File: src/rtl/sync_fifo_pkg.sv
// Shared definitions for the single-clock FIFO: width helper, read-mode codes
// and the parameter legality check used by the controller.
package sync_fifo_pkg;

  localparam int FIFO_STD  = 0;
  localparam int FIFO_FWFT = 1;

  function automatic int clog2(input int n);
    int r;
    r = 0;
    while ((1 << r) < n) r++;
    return r;
  endfunction

  function automatic bit params_ok(input int data_w, input int depth,
                                   input int afull_th, input int aempty_th,
                                   input int fwft);
    return (data_w >= 1) && (depth >= 2) && ((depth & (depth - 1)) == 0) &&
           (afull_th >= 1) && (afull_th <= depth) &&
           (aempty_th >= 0) && (aempty_th <= depth - 1) &&
           ((fwft == FIFO_STD) || (fwft == FIFO_FWFT));
  endfunction

endpackage

File: src/rtl/sync_fifo_ctl_ram.sv
// Storage for sync_fifo_ctl: DATA_W x DEPTH, synchronous write, asynchronous read.
// No reset on the array; the controller's pointers define which words are live.
module sfifo_ram
  import sync_fifo_pkg::*;
#(
  parameter int DATA_W = 32,
  parameter int DEPTH  = 16
) (
  input  logic                      clk,
  input  logic                      we,
  input  logic [clog2(DEPTH)-1:0]   waddr,
  input  logic [DATA_W-1:0]         wdata,
  input  logic [clog2(DEPTH)-1:0]   raddr,
  output logic [DATA_W-1:0]         rdata
);

  logic [DATA_W-1:0] mem [DEPTH];

  always_ff @(posedge clk) begin
    if (we) mem[waddr] <= wdata;
  end

  assign rdata = mem[raddr];

endmodule

File: src/rtl/sync_fifo_ctl.sv
// Single-clock FIFO controller: standard (1-cycle registered) or FWFT read, flags one cycle after request.
// Backpressure: writes dropped when full (overflow), pops ignored when empty (underflow); both sticky until rst.
module sync_fifo_ctl
  import sync_fifo_pkg::*;
#(
  parameter int DATA_W    = 32,
  parameter int DEPTH     = 16,
  parameter int AFULL_TH  = 12,
  parameter int AEMPTY_TH = 2,
  parameter int FWFT      = FIFO_STD
) (
  input  logic                    clk,
  input  logic                    rst,
  input  logic                    flush,
  input  logic                    w_en,
  input  logic [DATA_W-1:0]       w_data,
  input  logic                    r_en,
  output logic [DATA_W-1:0]       r_data,
  output logic                    r_valid,
  output logic                    w_full,
  output logic                    w_almost_full,
  output logic                    r_empty,
  output logic                    r_almost_empty,
  output logic [clog2(DEPTH):0]   fill_count,
  output logic                    overflow,
  output logic                    underflow
);

  localparam int AW = clog2(DEPTH);
  localparam int CW = AW + 1;
  localparam bit PARAMS_OK = params_ok(DATA_W, DEPTH, AFULL_TH, AEMPTY_TH, FWFT);

  logic [AW-1:0]     wr_ptr, rd_ptr;
  logic [CW-1:0]     count_nxt;
  logic              wr_acc, rd_acc, ram_we;
  logic [DATA_W-1:0] ram_rdata;

  always_ff @(posedge clk) begin
    assert (PARAMS_OK);
  end

  // Acceptance uses the registered flags, so a full FIFO still accepts a read.
  assign wr_acc = w_en & ~w_full;
  assign rd_acc = r_en & ~r_empty;
  assign ram_we = wr_acc & ~flush & ~rst;

  always_comb begin
    count_nxt = fill_count;
    if (flush) count_nxt = '0;
    else       count_nxt = fill_count + CW'(wr_acc) - CW'(rd_acc);
  end

  always_ff @(posedge clk) begin
    if (rst) begin
      wr_ptr         <= '0;
      rd_ptr         <= '0;
      fill_count     <= '0;
      w_full         <= 1'b0;
      w_almost_full  <= 1'b0;
      r_empty        <= 1'b1;
      r_almost_empty <= 1'b1;
      overflow       <= 1'b0;
      underflow      <= 1'b0;
    end else begin
      if (flush) begin
        wr_ptr <= '0;
        rd_ptr <= '0;
      end else begin
        if (wr_acc)            wr_ptr    <= wr_ptr + AW'(1);
        if (rd_acc)            rd_ptr    <= rd_ptr + AW'(1);
        if (w_en && w_full)    overflow  <= 1'b1;
        if (r_en && r_empty)   underflow <= 1'b1;
      end
      fill_count     <= count_nxt;
      w_full         <= (count_nxt == CW'(DEPTH));
      w_almost_full  <= (count_nxt >= CW'(AFULL_TH));
      r_empty        <= (count_nxt == '0);
      r_almost_empty <= (count_nxt <= CW'(AEMPTY_TH));
    end
  end

  sfifo_ram #(
    .DATA_W (DATA_W),
    .DEPTH  (DEPTH)
  ) u_ram (
    .clk   (clk),
    .we    (ram_we),
    .waddr (wr_ptr),
    .wdata (w_data),
    .raddr (rd_ptr),
    .rdata (ram_rdata)
  );

  if (FWFT == FIFO_FWFT) begin : g_fwft
    // Head word is exposed directly; r_en only acknowledges the pop.
    assign r_data  = ram_rdata;
    assign r_valid = ~r_empty;
  end else begin : g_std
    logic [DATA_W-1:0] r_data_q;
    logic              r_valid_q;

    always_ff @(posedge clk) begin
      if (rst) begin
        r_data_q  <= '0;
        r_valid_q <= 1'b0;
      end else if (flush) begin
        r_valid_q <= 1'b0;
      end else begin
        r_valid_q <= rd_acc;
        if (rd_acc) r_data_q <= ram_rdata;
      end
    end

    assign r_data  = r_data_q;
    assign r_valid = r_valid_q;
  end

endmodule

File: config.mk
export PLATFORM = asap7
export DESIGN_NAME = sync_fifo_ctl
export DESIGN_NICKNAME = d
export VERILOG_FILES = /design/src/rtl/sync_fifo_pkg.sv /design/src/rtl/sync_fifo_ctl_ram.sv /design/src/rtl/sync_fifo_ctl.sv
export SDC_FILE = /design/constraint.sdc
export NUM_CORES = 1
export LEC_CHECK = 0
export BUFFER_PORTS_ARGS = -buffer_cell BUFx2_ASAP7_75t_R
export CAP_MARGIN = 25
export CORE_MARGIN = 2.5
export CORE_UTILIZATION = 50
export CORNER = WC
export CTS_BUF_LIST = BUFx4_ASAP7_75t_R BUFx8_ASAP7_75t_R BUFx16f_ASAP7_75t_R
export DETAILED_ROUTE_END_ITERATION = 10
export PLACE_DENSITY_LB_ADDON = 0.2
export SLEW_MARGIN = 30
export SYNTH_ARGS = -nofsm -noshare
export SYNTH_HDL_FRONTEND = slang
export SYNTH_SLANG_ARGS = --single-unit
File: constraint.sdc
# times in ps, capacitances in fF
create_clock -name clk -period 740 [get_ports clk]
set_input_delay 148 -clock clk [delete_from_list [all_inputs] [get_ports clk]]
set_output_delay 148 -clock clk [all_outputs]
set_load 5 [all_outputs]
# --- Word level (Yosys, flattened, before mapping) ---
# Memories as Yosys holds them, arrays and structs flattened. A register that Yosys moved wholly into a read port is not among the register bits.
# Index checks and enable logic that the tools add are counted.
# Widths: inputs -> output; s select.
op_classes:
  addsub: 4
  magnitude_cmp: 2
  eq_ne: 1
  muxes: 3
  bitwise: 8
  reduce_logical: 7
ops:
  columns: ["cell", "n"]
  rows:
  - ["$add 4x1->4 const B", 2]
  - ["$reduce_and 2->1", 3]
  - ["$add 5x1->5", 1]
  - ["$eq 5x5->1 const B", 1]
  - ["$ge 5x4->1 const B", 1]
  - ["$le 5x2->1 const B", 1]
  - ["$logic_not 5->1", 1]
  - ["$mux 5", 1]
  - ["$sub 5x1->5", 1]
  - ["$and 1x1->1", 4]
  - ["$not 1->1", 4]
  - ["$logic_and 1x1->1", 2]
  - ["$mux 1", 2]
  - ["$reduce_or 2->1", 1]
word_totals:
  regBits: 20
  ramBits: 512
  in_bits: 37
  output_inout_bits: 44
  elab_cells: 36
  n_memories: 1
mem_list:
  columns: ["name", "words", "width", "read_ports", "rd_clocked_by_memory_dff", "write_ports", "line_no", "rtl"]
  rows:
  - ["u_ram.mem", 16, 32, 1, 1, 1, "sync_fifo_ctl_ram.sv:17", "logic [DATA_W-1:0] mem [DEPTH];"]

# --- Longest topological paths before layout ---
# Gate-level depths: netlist (run 1).
logic_depth:
  ltp_word: 6
  ltp_mapped: 9
  ltp_nobuf: 9

# --- Cells and area by module ---
# From an unflattened synthesis (run 1), not the netlist that was laid out.
unflattened:
  cells_unflattened: 2949
  area_unflattened_um2: 380.188
modules_own_cells:
  columns: ["mod", "n_inst", "cells_each", "area_per_inst_um2", "seq_area_each_um2"]
  rows:
  - ["sfifo_ram", 1, 2673, 344.030, 149.299]
  - ["sync_fifo_ctl", 1, 276, 36.158, 15.163]

# --- Worst setup path before layout (run 1) ---
# OpenSTA, ideal clock, no wires.
synth_timing:
  path_kind: "in2reg"
  startpoint: "input port r_en"
  endpoint: "register w_full"
  setup_time_ps: 28.2
  arrival_time_ps: 561.1
  required_ps: 711.8
  path_slack_ps: 150.6
  path_stages: 9
  path_buffers: 0
  path_cell_list: "NAND2x1 > XNOR2x2 > NOR2x1 > FAx1 > OR4x1 > OA21x2 > XNOR2x2 > NOR2x1 > OA21x2"
synth_via:
  elab_chain_cells: 4
synth_lines:
  columns: ["item", "line_no", "rtl"]
  rows:
  - ["start, declared", "sync_fifo_ctl.sv:17", "input logic r_en,"]
  - ["$and 1x1->1", "sync_fifo_ctl.sv:44", "assign rd_acc = r_en & ~r_empty;"]
  - ["$sub 5x1->5", "sync_fifo_ctl.sv:50", "else count_nxt = fill_count + CW'(wr_acc) - CW'(rd_acc);"]
  - ["$mux 5", "sync_fifo_ctl.sv:49", "if (flush) count_nxt = '0;"]
  - ["$eq 5x5->1", "sync_fifo_ctl.sv:75", "w_full <= (count_nxt == CW'(DEPTH));"]
  - ["end signal, assigned", "sync_fifo_ctl.sv:75", null]
  - ["end, declared", "sync_fifo_ctl.sv:20", "output logic w_full,"]
# No other way between the ends.
# A chain may end at the register's enable or synchronous reset.

# --- Final worst setup path (run 1) ---
layout_timing:
  startpoint: "register w_full"
  endpoint: "register r_empty"
layout_via:
  elab_chain_cells: 6
layout_lines:
  columns: ["item", "line_no", "rtl"]
  rows:
  - ["$not 1->1", "sync_fifo_ctl.sv:43", "assign wr_acc = w_en & ~w_full;"]
  - ["$and 1x1->1", "sync_fifo_ctl.sv:43", null]
  - ["$add 5x1->5", "sync_fifo_ctl.sv:50", null]
  - ["$sub 5x1->5", "sync_fifo_ctl.sv:50", null]
  - ["$mux 5", "sync_fifo_ctl.sv:49", null]
  - ["$logic_not 5->1", "sync_fifo_ctl.sv:77", "r_empty <= (count_nxt == '0);"]
  - ["end signal, assigned", "sync_fifo_ctl.sv:77", null]
  - ["end, declared", "sync_fifo_ctl.sv:22", "output logic r_empty,"]
# No other way between the ends.

==> reports/qor.yml, run 1 <==
global_route:
  grt_usage_pct: 8.84
  first_global_vias: 20600
  grt_pass1_wl_um: 11700
  grt_max_degree: 80
  grt-ovfl-total: 0
pwr:
  p_sw_share_pct: 22.1
  combPwrFrac_pct: 8.8
  internal_power_uw: 1140
  p_sw_uw: 326
  p_clk_share_pct: 37.8
  ir_drop_mv: 3.36
  p_leak_uw: 5.14
  power_density_nw_per_um2: 3890
  power_frac_seq_pct: 53.4
clock_network:
  holdBufCountCts: 0
  clk_path_buf_depth: 3
  insertion_delay_ps: 132
  cts_resized: 0
  cts_tree: "built"
  cts.sinks: 564
  cts_setup_buffers: 0
  cts_max_level: 2
  cts_buffers: 34
  root_buffer: "BUFx8"
  clk_pin_slew_ps: 22
critical_path:
  cp_top_family: "XOR/XNOR gates"
  path_cells: "NAND2x1 -> XNOR2x2 -> NOR2x1 -> FAx1 -> XOR2x2 -> AND2x2 -> OA21x2 -> OA211x2 -> AO21x1"
  worst_path_max_delay_cell: "DFFHQNx1"
  critPathKind: "reg -> reg"
  crit_path_max_fanout: 7
  worst_setup_path_end_kind: "flop"
  critPathArrivalTime_ps: 682
  worst_path_largest_cell_delay_ps: 113
  required_ps: 845
  startpoint_type: "flop"
  cp_num_buf_inv: 0
sta:
  finalClockSkew_ps: 12.5
  slew_headroom_pct: 32.7
  min_period_ps: 577
  tightest_slew_ps: 215
  fmax_ghz: 1.73
  finalSetupViolCount: 0
  rsz0062_at_grt: "no"
  fin_setup_tns_ps: 0
  finalHoldViolations: 0
  maxSlewViolCount: 0
  fin_ws_ps: 163
  post-route-period-util_pct: 78.0
floorplanning:
  row_count: 99
  dieArea_um2: 1030
  die_w_um: 32.0
  core_area_um2: 720
  die_y_um: 32.0
  io_pins: 81
  start_util_pct: 50.7
routing:
  first_pass_iters: 4
  drt_iter0_drc: 550
  drt_wl_total_um: 7880
  drc: 0
  m3_length_um: 3700
  routed_via_density: 7.74
  vias: 23400
  wl_per_cell_um: 2.61
  final_antenna_net_count: 0
  m2Wirelength_um: 3240
  wl_m4_um: 842
final_layout:
  utilization_pct: 52.7
  antennaDiodeCount: 0
  fin_area_um2: 379
  area_growth_syn_to_layout_pct: 3.91
  nNetsFinal: 2788
  drive_gt1_share_pct: 19.1
synth:
  yosysWarnings: 1
  ys_ff_latch: 564
  synth_seq_area_share_pct: 45.0
  synth_cell_type_count: 31
  synth_area_um2: 365
  synth_area_per_cell_um2: 0.130
  synthCells: 2812
  syn_nets: 2850
place:
  place_ws_ps: 89.3
  io_buffers: 80
  place_congestion: 0.535
  post-dp-hpwl_um: 4750
  dpl_cell_area_um2: 364
hold_path:
  hp-class: "in -> reg"
flow_run:
  maxCapViolations: 0
outcome:
  outcome: "complete, no violations"
cells in the mapped netlist (all sizes together):
| cell | instances | share of area [%] |
|---|---|---|
| AND2 | 209 | 5.0 |
| AND3 | 75 | 1.8 |
| AND5 | 4 | 0.18 |
| AO21 | 700 | 17 |
| AOI21 | 7 | 0.22 |
| AOI22 | 89 | 3.6 |
| BUF | 245 | 5.9 |
| DFFHQN | 564 | 45 |
| FA | 1 | 0.056 |
| INV | 121 | 1.5 |
| NAND2 | 71 | 1.7 |
| NOR2 | 554 | 13 |
| OA21 | 7 | 0.20 |
| OA211 | 72 | 2.3 |
| OA22 | 1 | 0.040 |
| OAI21 | 3 | 0.096 |
| OR2 | 10 | 0.24 |
| OR3 | 67 | 1.6 |
| OR4 | 1 | 0.028 |
| XNOR2 | 10 | 0.44 |
| XOR2 | 1 | 0.044 |
cell usage in the layout (no fill, tap or decap), drive strengths merged:
cell type,n
OA22,1
OR4,1
AO21,700
INV,128
BUF,201
AND3,75
XNOR2,10
FA,1
DFFHQN,564
AOI22,89
AND5,4
OAI21,3
AOI21,7
OR2,10
OA21,7
NAND2,71
XOR2,1
NOR2,554
OR3,67
AND2,209
OA211,72
power groups by stage:
stage / logic (uW) / clock network (uW) / registers, uW
final: 130 / 557 / 788
after detailed placement: 129 / 0 / 810
after global placement: 128 / 0 / 810
after CTS: 129 / 563 / 788
after global routing: 137 / 583 / 789
after floorplan: 114 / 0 / 808
logic make-up after synthesis:
group / synth area share, %
AO/OA/AOI/OAI: 23.2
AND/OR/NAND/NOR: 23.9
XOR/XNOR: 0.483
adder cells (fa/ha/maj): 0.0559
buffers and inverters: 7.34
flip-flops: 45.0
worst reg2reg max path: stages (launching register included):
cell,delay (ps)
DFFHQNx1,113
NAND2x1,61
XNOR2x2,71
NOR2x1,25
FAx1,66
XOR2x2,77
AND2x2,31
OA21x2,33
OA211x2,41
AO21x1,30
layer usage:
layer	GRT usage [%]	vias to the layer above	part of all wire, %
M2	21.6	12900	41
M4	2.73	113	11
M7	0	-	0
M3	17.6	1173	47
M5	0.966	0	1.2
M1	-	9164	-
M6	0	0	0
per-stage QoR:
step	total power [uW]	hold WS, ps	cells
after global routing	1510	62.2	3023
final	1470	71.0	3023
after floorplan	922	100	2812
after global placement	938	102	2957
after detailed placement	939	101	2960
after CTS	1480	61.4	3021
worst paths after layout:
kind,from,endpoint,slack [ps],cells past startpoint
max reg2reg,w_full,r_empty,163,9
min,rst,overflow,71,3
max,w_full,r_empty,163,9
min reg2reg,overflow,overflow,104,2
layout make-up:
class / instances / area, um^2
tap: 248 / 7.23
clock inverter: 7 / 0.539
multi-input combinational: 1882 / 174
inverter: 121 / 5.37
sequential: 564 / 165
fill: 3591 / 341
timing repair buffer: 147 / 13.8
clock buffer: 54 / 14.0
state kept, by name (all words and copies together) (netlist names):
signal          cells
wr_ptr              4
w_almost_full       1
r_almost_empty      1
fill_count          5
u_ram.mem         512
overflow            1
underflow           1
w_full              1
rd_ptr              4
r_data             32
r_empty             1
r_valid             1
(Power assumes the default switching activity.)
==> inputs of run 2 (changes only) <==
- clock period: 740 -> 530 ps (I/O delays scaled with it)
==> run 2 against run 1 <==
Net effect: power grew 37%; register-to-register slack worse by 130 ps; sequential power grew 40%; clock power is 34% higher; clock skew fell by 0.28 ps; critical path type unchanged; largest power group unchanged.
==> reports/qor.yml, run 2 (synthesis results as in run 1) <==
sta:
  finalClockSkew_ps: 12.3  # -0.276 ps
  min_period_ps: 500  # -77.0 ps
  rsz0062_at_grt: "no"
  maxSlewViolCount: 0  # unchanged
  tightest_slew_ps: 173  # -42.8 ps
  finalHoldViolations: 0  # unchanged
  fmax_ghz: 2.00  # +15%
  slew_headroom_pct: 46.1  # +13 points
  finalSetupViolCount: 0  # unchanged
  post-route-period-util_pct: 94.3  # +16 points
critical_path:
  ff2ff_setup_slack_ps: 30  # -133 ps
  cp_top_family: "XOR/XNOR gates"
  path_cells: "NAND2x2 -> XNOR2x2 -> NOR2x1 -> FAx1 -> XOR2x2 -> AND2x2 -> OA21x2 -> OA211x2 -> OA21x2"
  required_ps: 644  # -202 ps
  worst_path_largest_cell_delay_ps: 97  # -16 ps
  crit_path_max_fanout: 5  # -2
  worst_setup_path_end_kind: "flop"
  worst_path_max_delay_cell: "DFFHQNx1"
  cp_common_cell: "OA21x2"
  critPathArrivalTime_ps: 614  # -69 ps
  critPathKind: "reg -> reg"
  startpoint_type: "flop"
  cp_num_buf_inv: 0  # unchanged
routing:
  drc: 0  # unchanged
  drt_iter0_drc: 595  # +8.2%
  wl_per_cell_um: 2.60  # -0.17%
  vias: 23600  # +1.0%
  wl_m4_um: 856  # +1.7%
  final_antenna_net_count: 0  # unchanged
  first_pass_iters: 4  # unchanged
  drt_wl_total_um: 7970  # +1.2%
  routed_via_density: 7.71  # -0.35%
  m3_length_um: 3730  # +0.84%
  m2Wirelength_um: 3260  # +0.83%
clock_network:
  cts_buffers: 34  # unchanged
  clk_path_buf_depth: 3  # unchanged
  cts_resized: 0  # unchanged
  root_buffer: "BUFx8"
  clk_pin_slew_ps: 22  # about the same
  cts_setup_buffers: 0  # unchanged
  cts_max_level: 2  # unchanged
  insertion_delay_ps: 133  # about the same
  cts.sinks: 564  # unchanged
  holdBufCountCts: 0  # unchanged
  cts_tree: "built"
pwr:
  power_density_nw_per_um2: 5300  # +36%
  ir_drop_mv: 3.21  # -4.5%
  p_leak_uw: 5.23  # +1.8%
outcome:
  outcome: "complete, no violations"
floorplanning:
  die_y_um: 32.0  # unchanged
  start_util_pct: 50.7  # unchanged
  dieArea_um2: 1030  # unchanged
  row_count: 99  # unchanged
  core_area_um2: 720  # unchanged
  die_w_um: 32.0  # unchanged
  io_pins: 81  # unchanged
global_route:
  grt_max_degree: 48  # -40%
  grt_usage_pct: 8.98  # +0.14 points
  grt-ovfl-total: 0  # unchanged
  first_global_vias: 21100  # +2.2%
  grt_pass1_wl_um: 11900  # +1.6%
place:
  post-dp-hpwl_um: 5150  # +8.5%
  io_buffers: 80  # unchanged
  dp_cells: 3006  # +1.6%
  dpl_cell_area_um2: 368  # +1.2%
  place_congestion: 0.554  # +3.6%
final_layout:
  antennaDiodeCount: 0  # unchanged
  final_cell_mix: "696 x AO21x1, 562 x DFFHQNx1, 552 x NOR2x1, 208 x AND2x2, 120 x BUFx2"
  final_cell_count_no_fill: 3065  # +1.4%
  nFillCells: 3645  # +1.5%
  top_register: "u_ram.mem"
  nNetsFinal: 2832  # +1.6%
  seqCellArea_um2: 165  # unchanged
  utilization_pct: 53.1  # +0.40 points
  fin_area_um2: 382  # +0.77%
  multi_input_area_um2: 174  # about the same
  largest_register_ffs: 512  # unchanged
  area_growth_syn_to_layout_pct: 4.70
  drive_gt1_share_pct: 20.3  # +1.2 points
  final_common_cell: "AO21x1"
flow_run:
  maxCapViolations: 0  # unchanged
hold_path:
  hp-class: "in -> reg"
[run 2: cell types whose count changed in the layout (fill, tap and decap cells not counted), moves of 2 or more]
cell     previous run  this run
BUFx6f             15        29
INVx2               7         5
BUFx16f            36        32
BUFx4               5         7
INVx3               0         5
BUFx5              20        27
BUFx8              15        10
BUFx3               9        15
BUFx2              98       120
BUFx12              2         0
[run 2: final timing paths]
path | startpoint | to | cells after the start
worst max register to register | r_empty | w_full | 9
worst max-delay path | r_empty | w_full | 9
worst min-delay path | rst | underflow | 3
worst min register to register | overflow | overflow | 2
[run 2: worst min-delay path, stage by stage]
cell and delay, ps:
BUFx2 24, INVx1 19, OA21x2 28
[run 2: power breakdown]
group / leakage (uW) / switching (uW) / internal, uW / total (uW)
Combinational: 3.11 / 82.5 / 98.3 / 184
Clock: 0.284 / 345 / 398 / 744
Sequential: 1.83 / 31.6 / 1070 / 1100
[run 2: per-stage QoR]
step	setup slack (ps)	setup TNS, ps	hold slack, ps	power [uW]
floorplan	0.725	0	100	1290
detailed placement	-9.60	-27.6	102	1310
global route	14.6	0	20.2	2080
finish	30.1	0	27.8	2030
CTS	32.3	0	20.5	2030
global placement	-3.59	-3.59	102	1310
[run 2: layout make-up]
type | count | area share (%)
inverter | 121 | 1.40
tap | 248 | 1.89
timing repair buffer | 191 | 4.56
multi-input combinational | 1882 | 45.5
sequential | 564 | 43.0
clock buffer | 49 | 3.33
clock inverter | 10 | 0.286
[run 2: per-layer routing]
layer / up-vias / share of wire [%] / track usage (%)
M7: - / 0 / 0
M6: 0 / 0 / 0
M5: 0 / 1.5 / 1.10
M4: 116 / 11 / 2.84
M3: 1191 / 47 / 17.7
M2: 13100 / 41 / 21.9
M1: 9250 / - / -
==> inputs of run 3 (changes only) <==
- CORE_ASPECT_RATIO: unset -> 1.75
==> run 3 against run 2 <==
Net effect: global-route usage grew 0.32 points; clock-buffer cell count decreased by 9; critical path type unchanged; sequential cell count unchanged.
==> reports/qor.yml, run 3 (synthesis results as in run 1) <==
outcome:
  outcome: "complete, no violations"
sta:
  fmax_ghz: 1.92  # -4.0%
  finalClockSkew_ps: 17.4  # +5.13 ps
  slew_headroom_pct: 45.0  # -1.1 points
  fin_ws_ps: 8.99  # -21.1 ps
  finalHoldViolations: 0  # unchanged
  maxSlewViolCount: 0  # unchanged
  min_period_ps: 521  # +21.1 ps
  finalHoldWorstSlack_ps: 9.20  # -18.6 ps
  finalSetupViolCount: 0  # unchanged
  post-route-period-util_pct: 98.3  # +4.0 points
  tightest_slew_ps: 176  # +3.49 ps
  rsz0062_at_grt: "yes"
floorplanning:
  row_count: 131  # +32%
  io_pins: 81  # unchanged
  die_y_um: 40.7  # +27%
  core_area_um2: 720  # about the same
  die_w_um: 25.4  # -21%
  dieArea_um2: 1040  # +1.0%
  start_util_pct: 50.7  # about the same
final_layout:
  top_register: "u_ram.mem"
  final_cell_count_no_fill: 3080  # +0.49%
  antennaDiodeCount: 0  # unchanged
  nNetsFinal: 2836  # +0.14%
  final_common_cell: "AO21x1"
  area_growth_syn_to_layout_pct: 4.72  # about the same
  fin_area_um2: 382  # about the same
  drive_gt1_share_pct: 20.4  # +0.028 points
  largest_register_ffs: 512  # unchanged
  final_cell_mix: "696 x AO21x1, 562 x DFFHQNx1, 552 x NOR2x1, 208 x AND2x2, 130 x BUFx2"
clock_network:
  insertion_delay_ps: 148  # +16 ps
  holdBufCountCts: 0  # unchanged
  cts_buffers: 29  # -15%
  cts_max_level: 1  # -1
  clk_path_buf_depth: 3  # unchanged
  clk_pin_slew_ps: 25  # +4 ps
  cts.sinks: 564  # unchanged
  root_buffer: "BUFx8"
  cts_tree: "built"
place:
  dpl_cell_area_um2: 369  # +0.14%
  place_congestion: 0.566  # +2.1%
  post-dp-hpwl_um: 5480  # +6.4%
  dp_cells: 3026  # +0.67%
  io_buffers: 80  # unchanged
  place_ws_ps: -24.6  # -15.0 ps
critical_path:
  required_ps: 653  # +10 ps
  crit_start: "r_empty"
  ff2ff_setup_slack_ps: 9  # -21 ps
  critPathKind: "reg -> reg"
  worst_setup_path_end_kind: "flop"
  critPathArrivalTime_ps: 644  # +31 ps
  timing.rr.start: "r_empty"
  crit_path_max_fanout: 5  # unchanged
  r2r_end: "w_full"
  reg2reg_depth: 10  # +1
  startpoint_type: "flop"
flow_run:
  maxCapViolations: 0  # unchanged
hold_path:
  hp-class: "in -> reg"
  min_delay_path_depth: 3  # unchanged
  hold_start: "rst"
  whs_endpoint: "overflow"
global_route:
  grt-ovfl-total: 0  # unchanged
  grt_max_degree: 43  # -10%
  grt_usage_pct: 9.30  # +0.32 points
  first_global_vias: 21600  # +2.2%
  grt_pass1_wl_um: 12300  # +3.6%
pwr:
  ir_drop_mv: 3.36  # +4.9%
  power_density_nw_per_um2: 5210  # -1.7%
  p_leak_uw: 5.21  # -0.47%
routing:
  drt_wl_total_um: 8260  # +3.6%
  vias: 23400  # -1.0%
  routed_via_density: 7.60  # -1.5%
  drc: 0  # unchanged
  first_pass_iters: 4  # unchanged
  final_antenna_net_count: 0  # unchanged
  wl_per_cell_um: 2.68  # +3.1%
  drt_iter0_drc: 444  # -25%
## run 3: cell types whose count changed in the layout (fill, tap and decap cells not counted)
cell | previous run | this run
BUFx2 | 120 | 130
BUFx3 | 15 | 27
BUFx4 | 7 | 2
BUFx5 | 27 | 11
BUFx6f | 29 | 32
BUFx8 | 10 | 6
CKINVDCx11 | 0 | 1
CKINVDCx5p33 | 0 | 2
CKINVDCx9p33 | 1 | 0
INVx2 | 5 | 7
INVx3 | 5 | 1
INVx5 | 0 | 2
INVx8 | 1 | 0
## run 3: worst max-delay path by stage
stage	end	slack, ps	cells past startpoint
after detailed placement	w_full	-25	10
after global placement	w_full	-15	10
after CTS	w_full	6	9
after floorplan	w_full	0.7	9
final	w_full	9	10
after global routing	w_full	-3	10
## run 3: timing repair
item,CTS,global route
gates resized for setup,0,0
endpoints found under the setup margin,0,2
setup buffers,0,3
## run 3: layer usage
layer | vias up | routed length [um] | global-route usage, %
M7 | - | 0 | 0
M6 | 0 | 0 | 0
M5 | 0 | 191 | 1.71
M4 | 78 | 715 | 1.68
M3 | 1138 | 4310 | 20.8
M2 | 12900 | 3040 | 20.5
M1 | 9255 | - | -
## run 3: power breakdown
part           switching, uW  internal (uW)
clock network            343            369
logic                   82.3           98.7
registers               31.7           1060
total                    457           1530
## run 3: area by class of cell
type	instances	area (um^2)
fillers	3612	338
multi-input cells	1882	174
flip-flops and latches	564	165
repair buffers	200	17.8
clock buffers	40	11.5
well taps	262	7.64
inverters	121	5.37
clock inverters	11	1.59
## run 3: through the flow
step,utilization [%],setup TNS [ps],total power (uW)
final,53.1,0,1990
after global routing,53.1,-3.27,2040
after CTS,53.1,0,2000
after detailed placement,51.2,-67.2,1310
after global placement,51.2,-34.6,1310
after floorplan,-,0,1290
## run 3: worst max-delay path: stages, from the launching register on
cell and delay (ps):
DFFHQNx1 96, NAND2x2 32, XNOR2x2 61, NOR2x1 23, FAx1 57, BUFx3 50, NAND2x1 16, OA21x2 37
XNOR2x2 58, NOR2x1 26, OA21x2 37
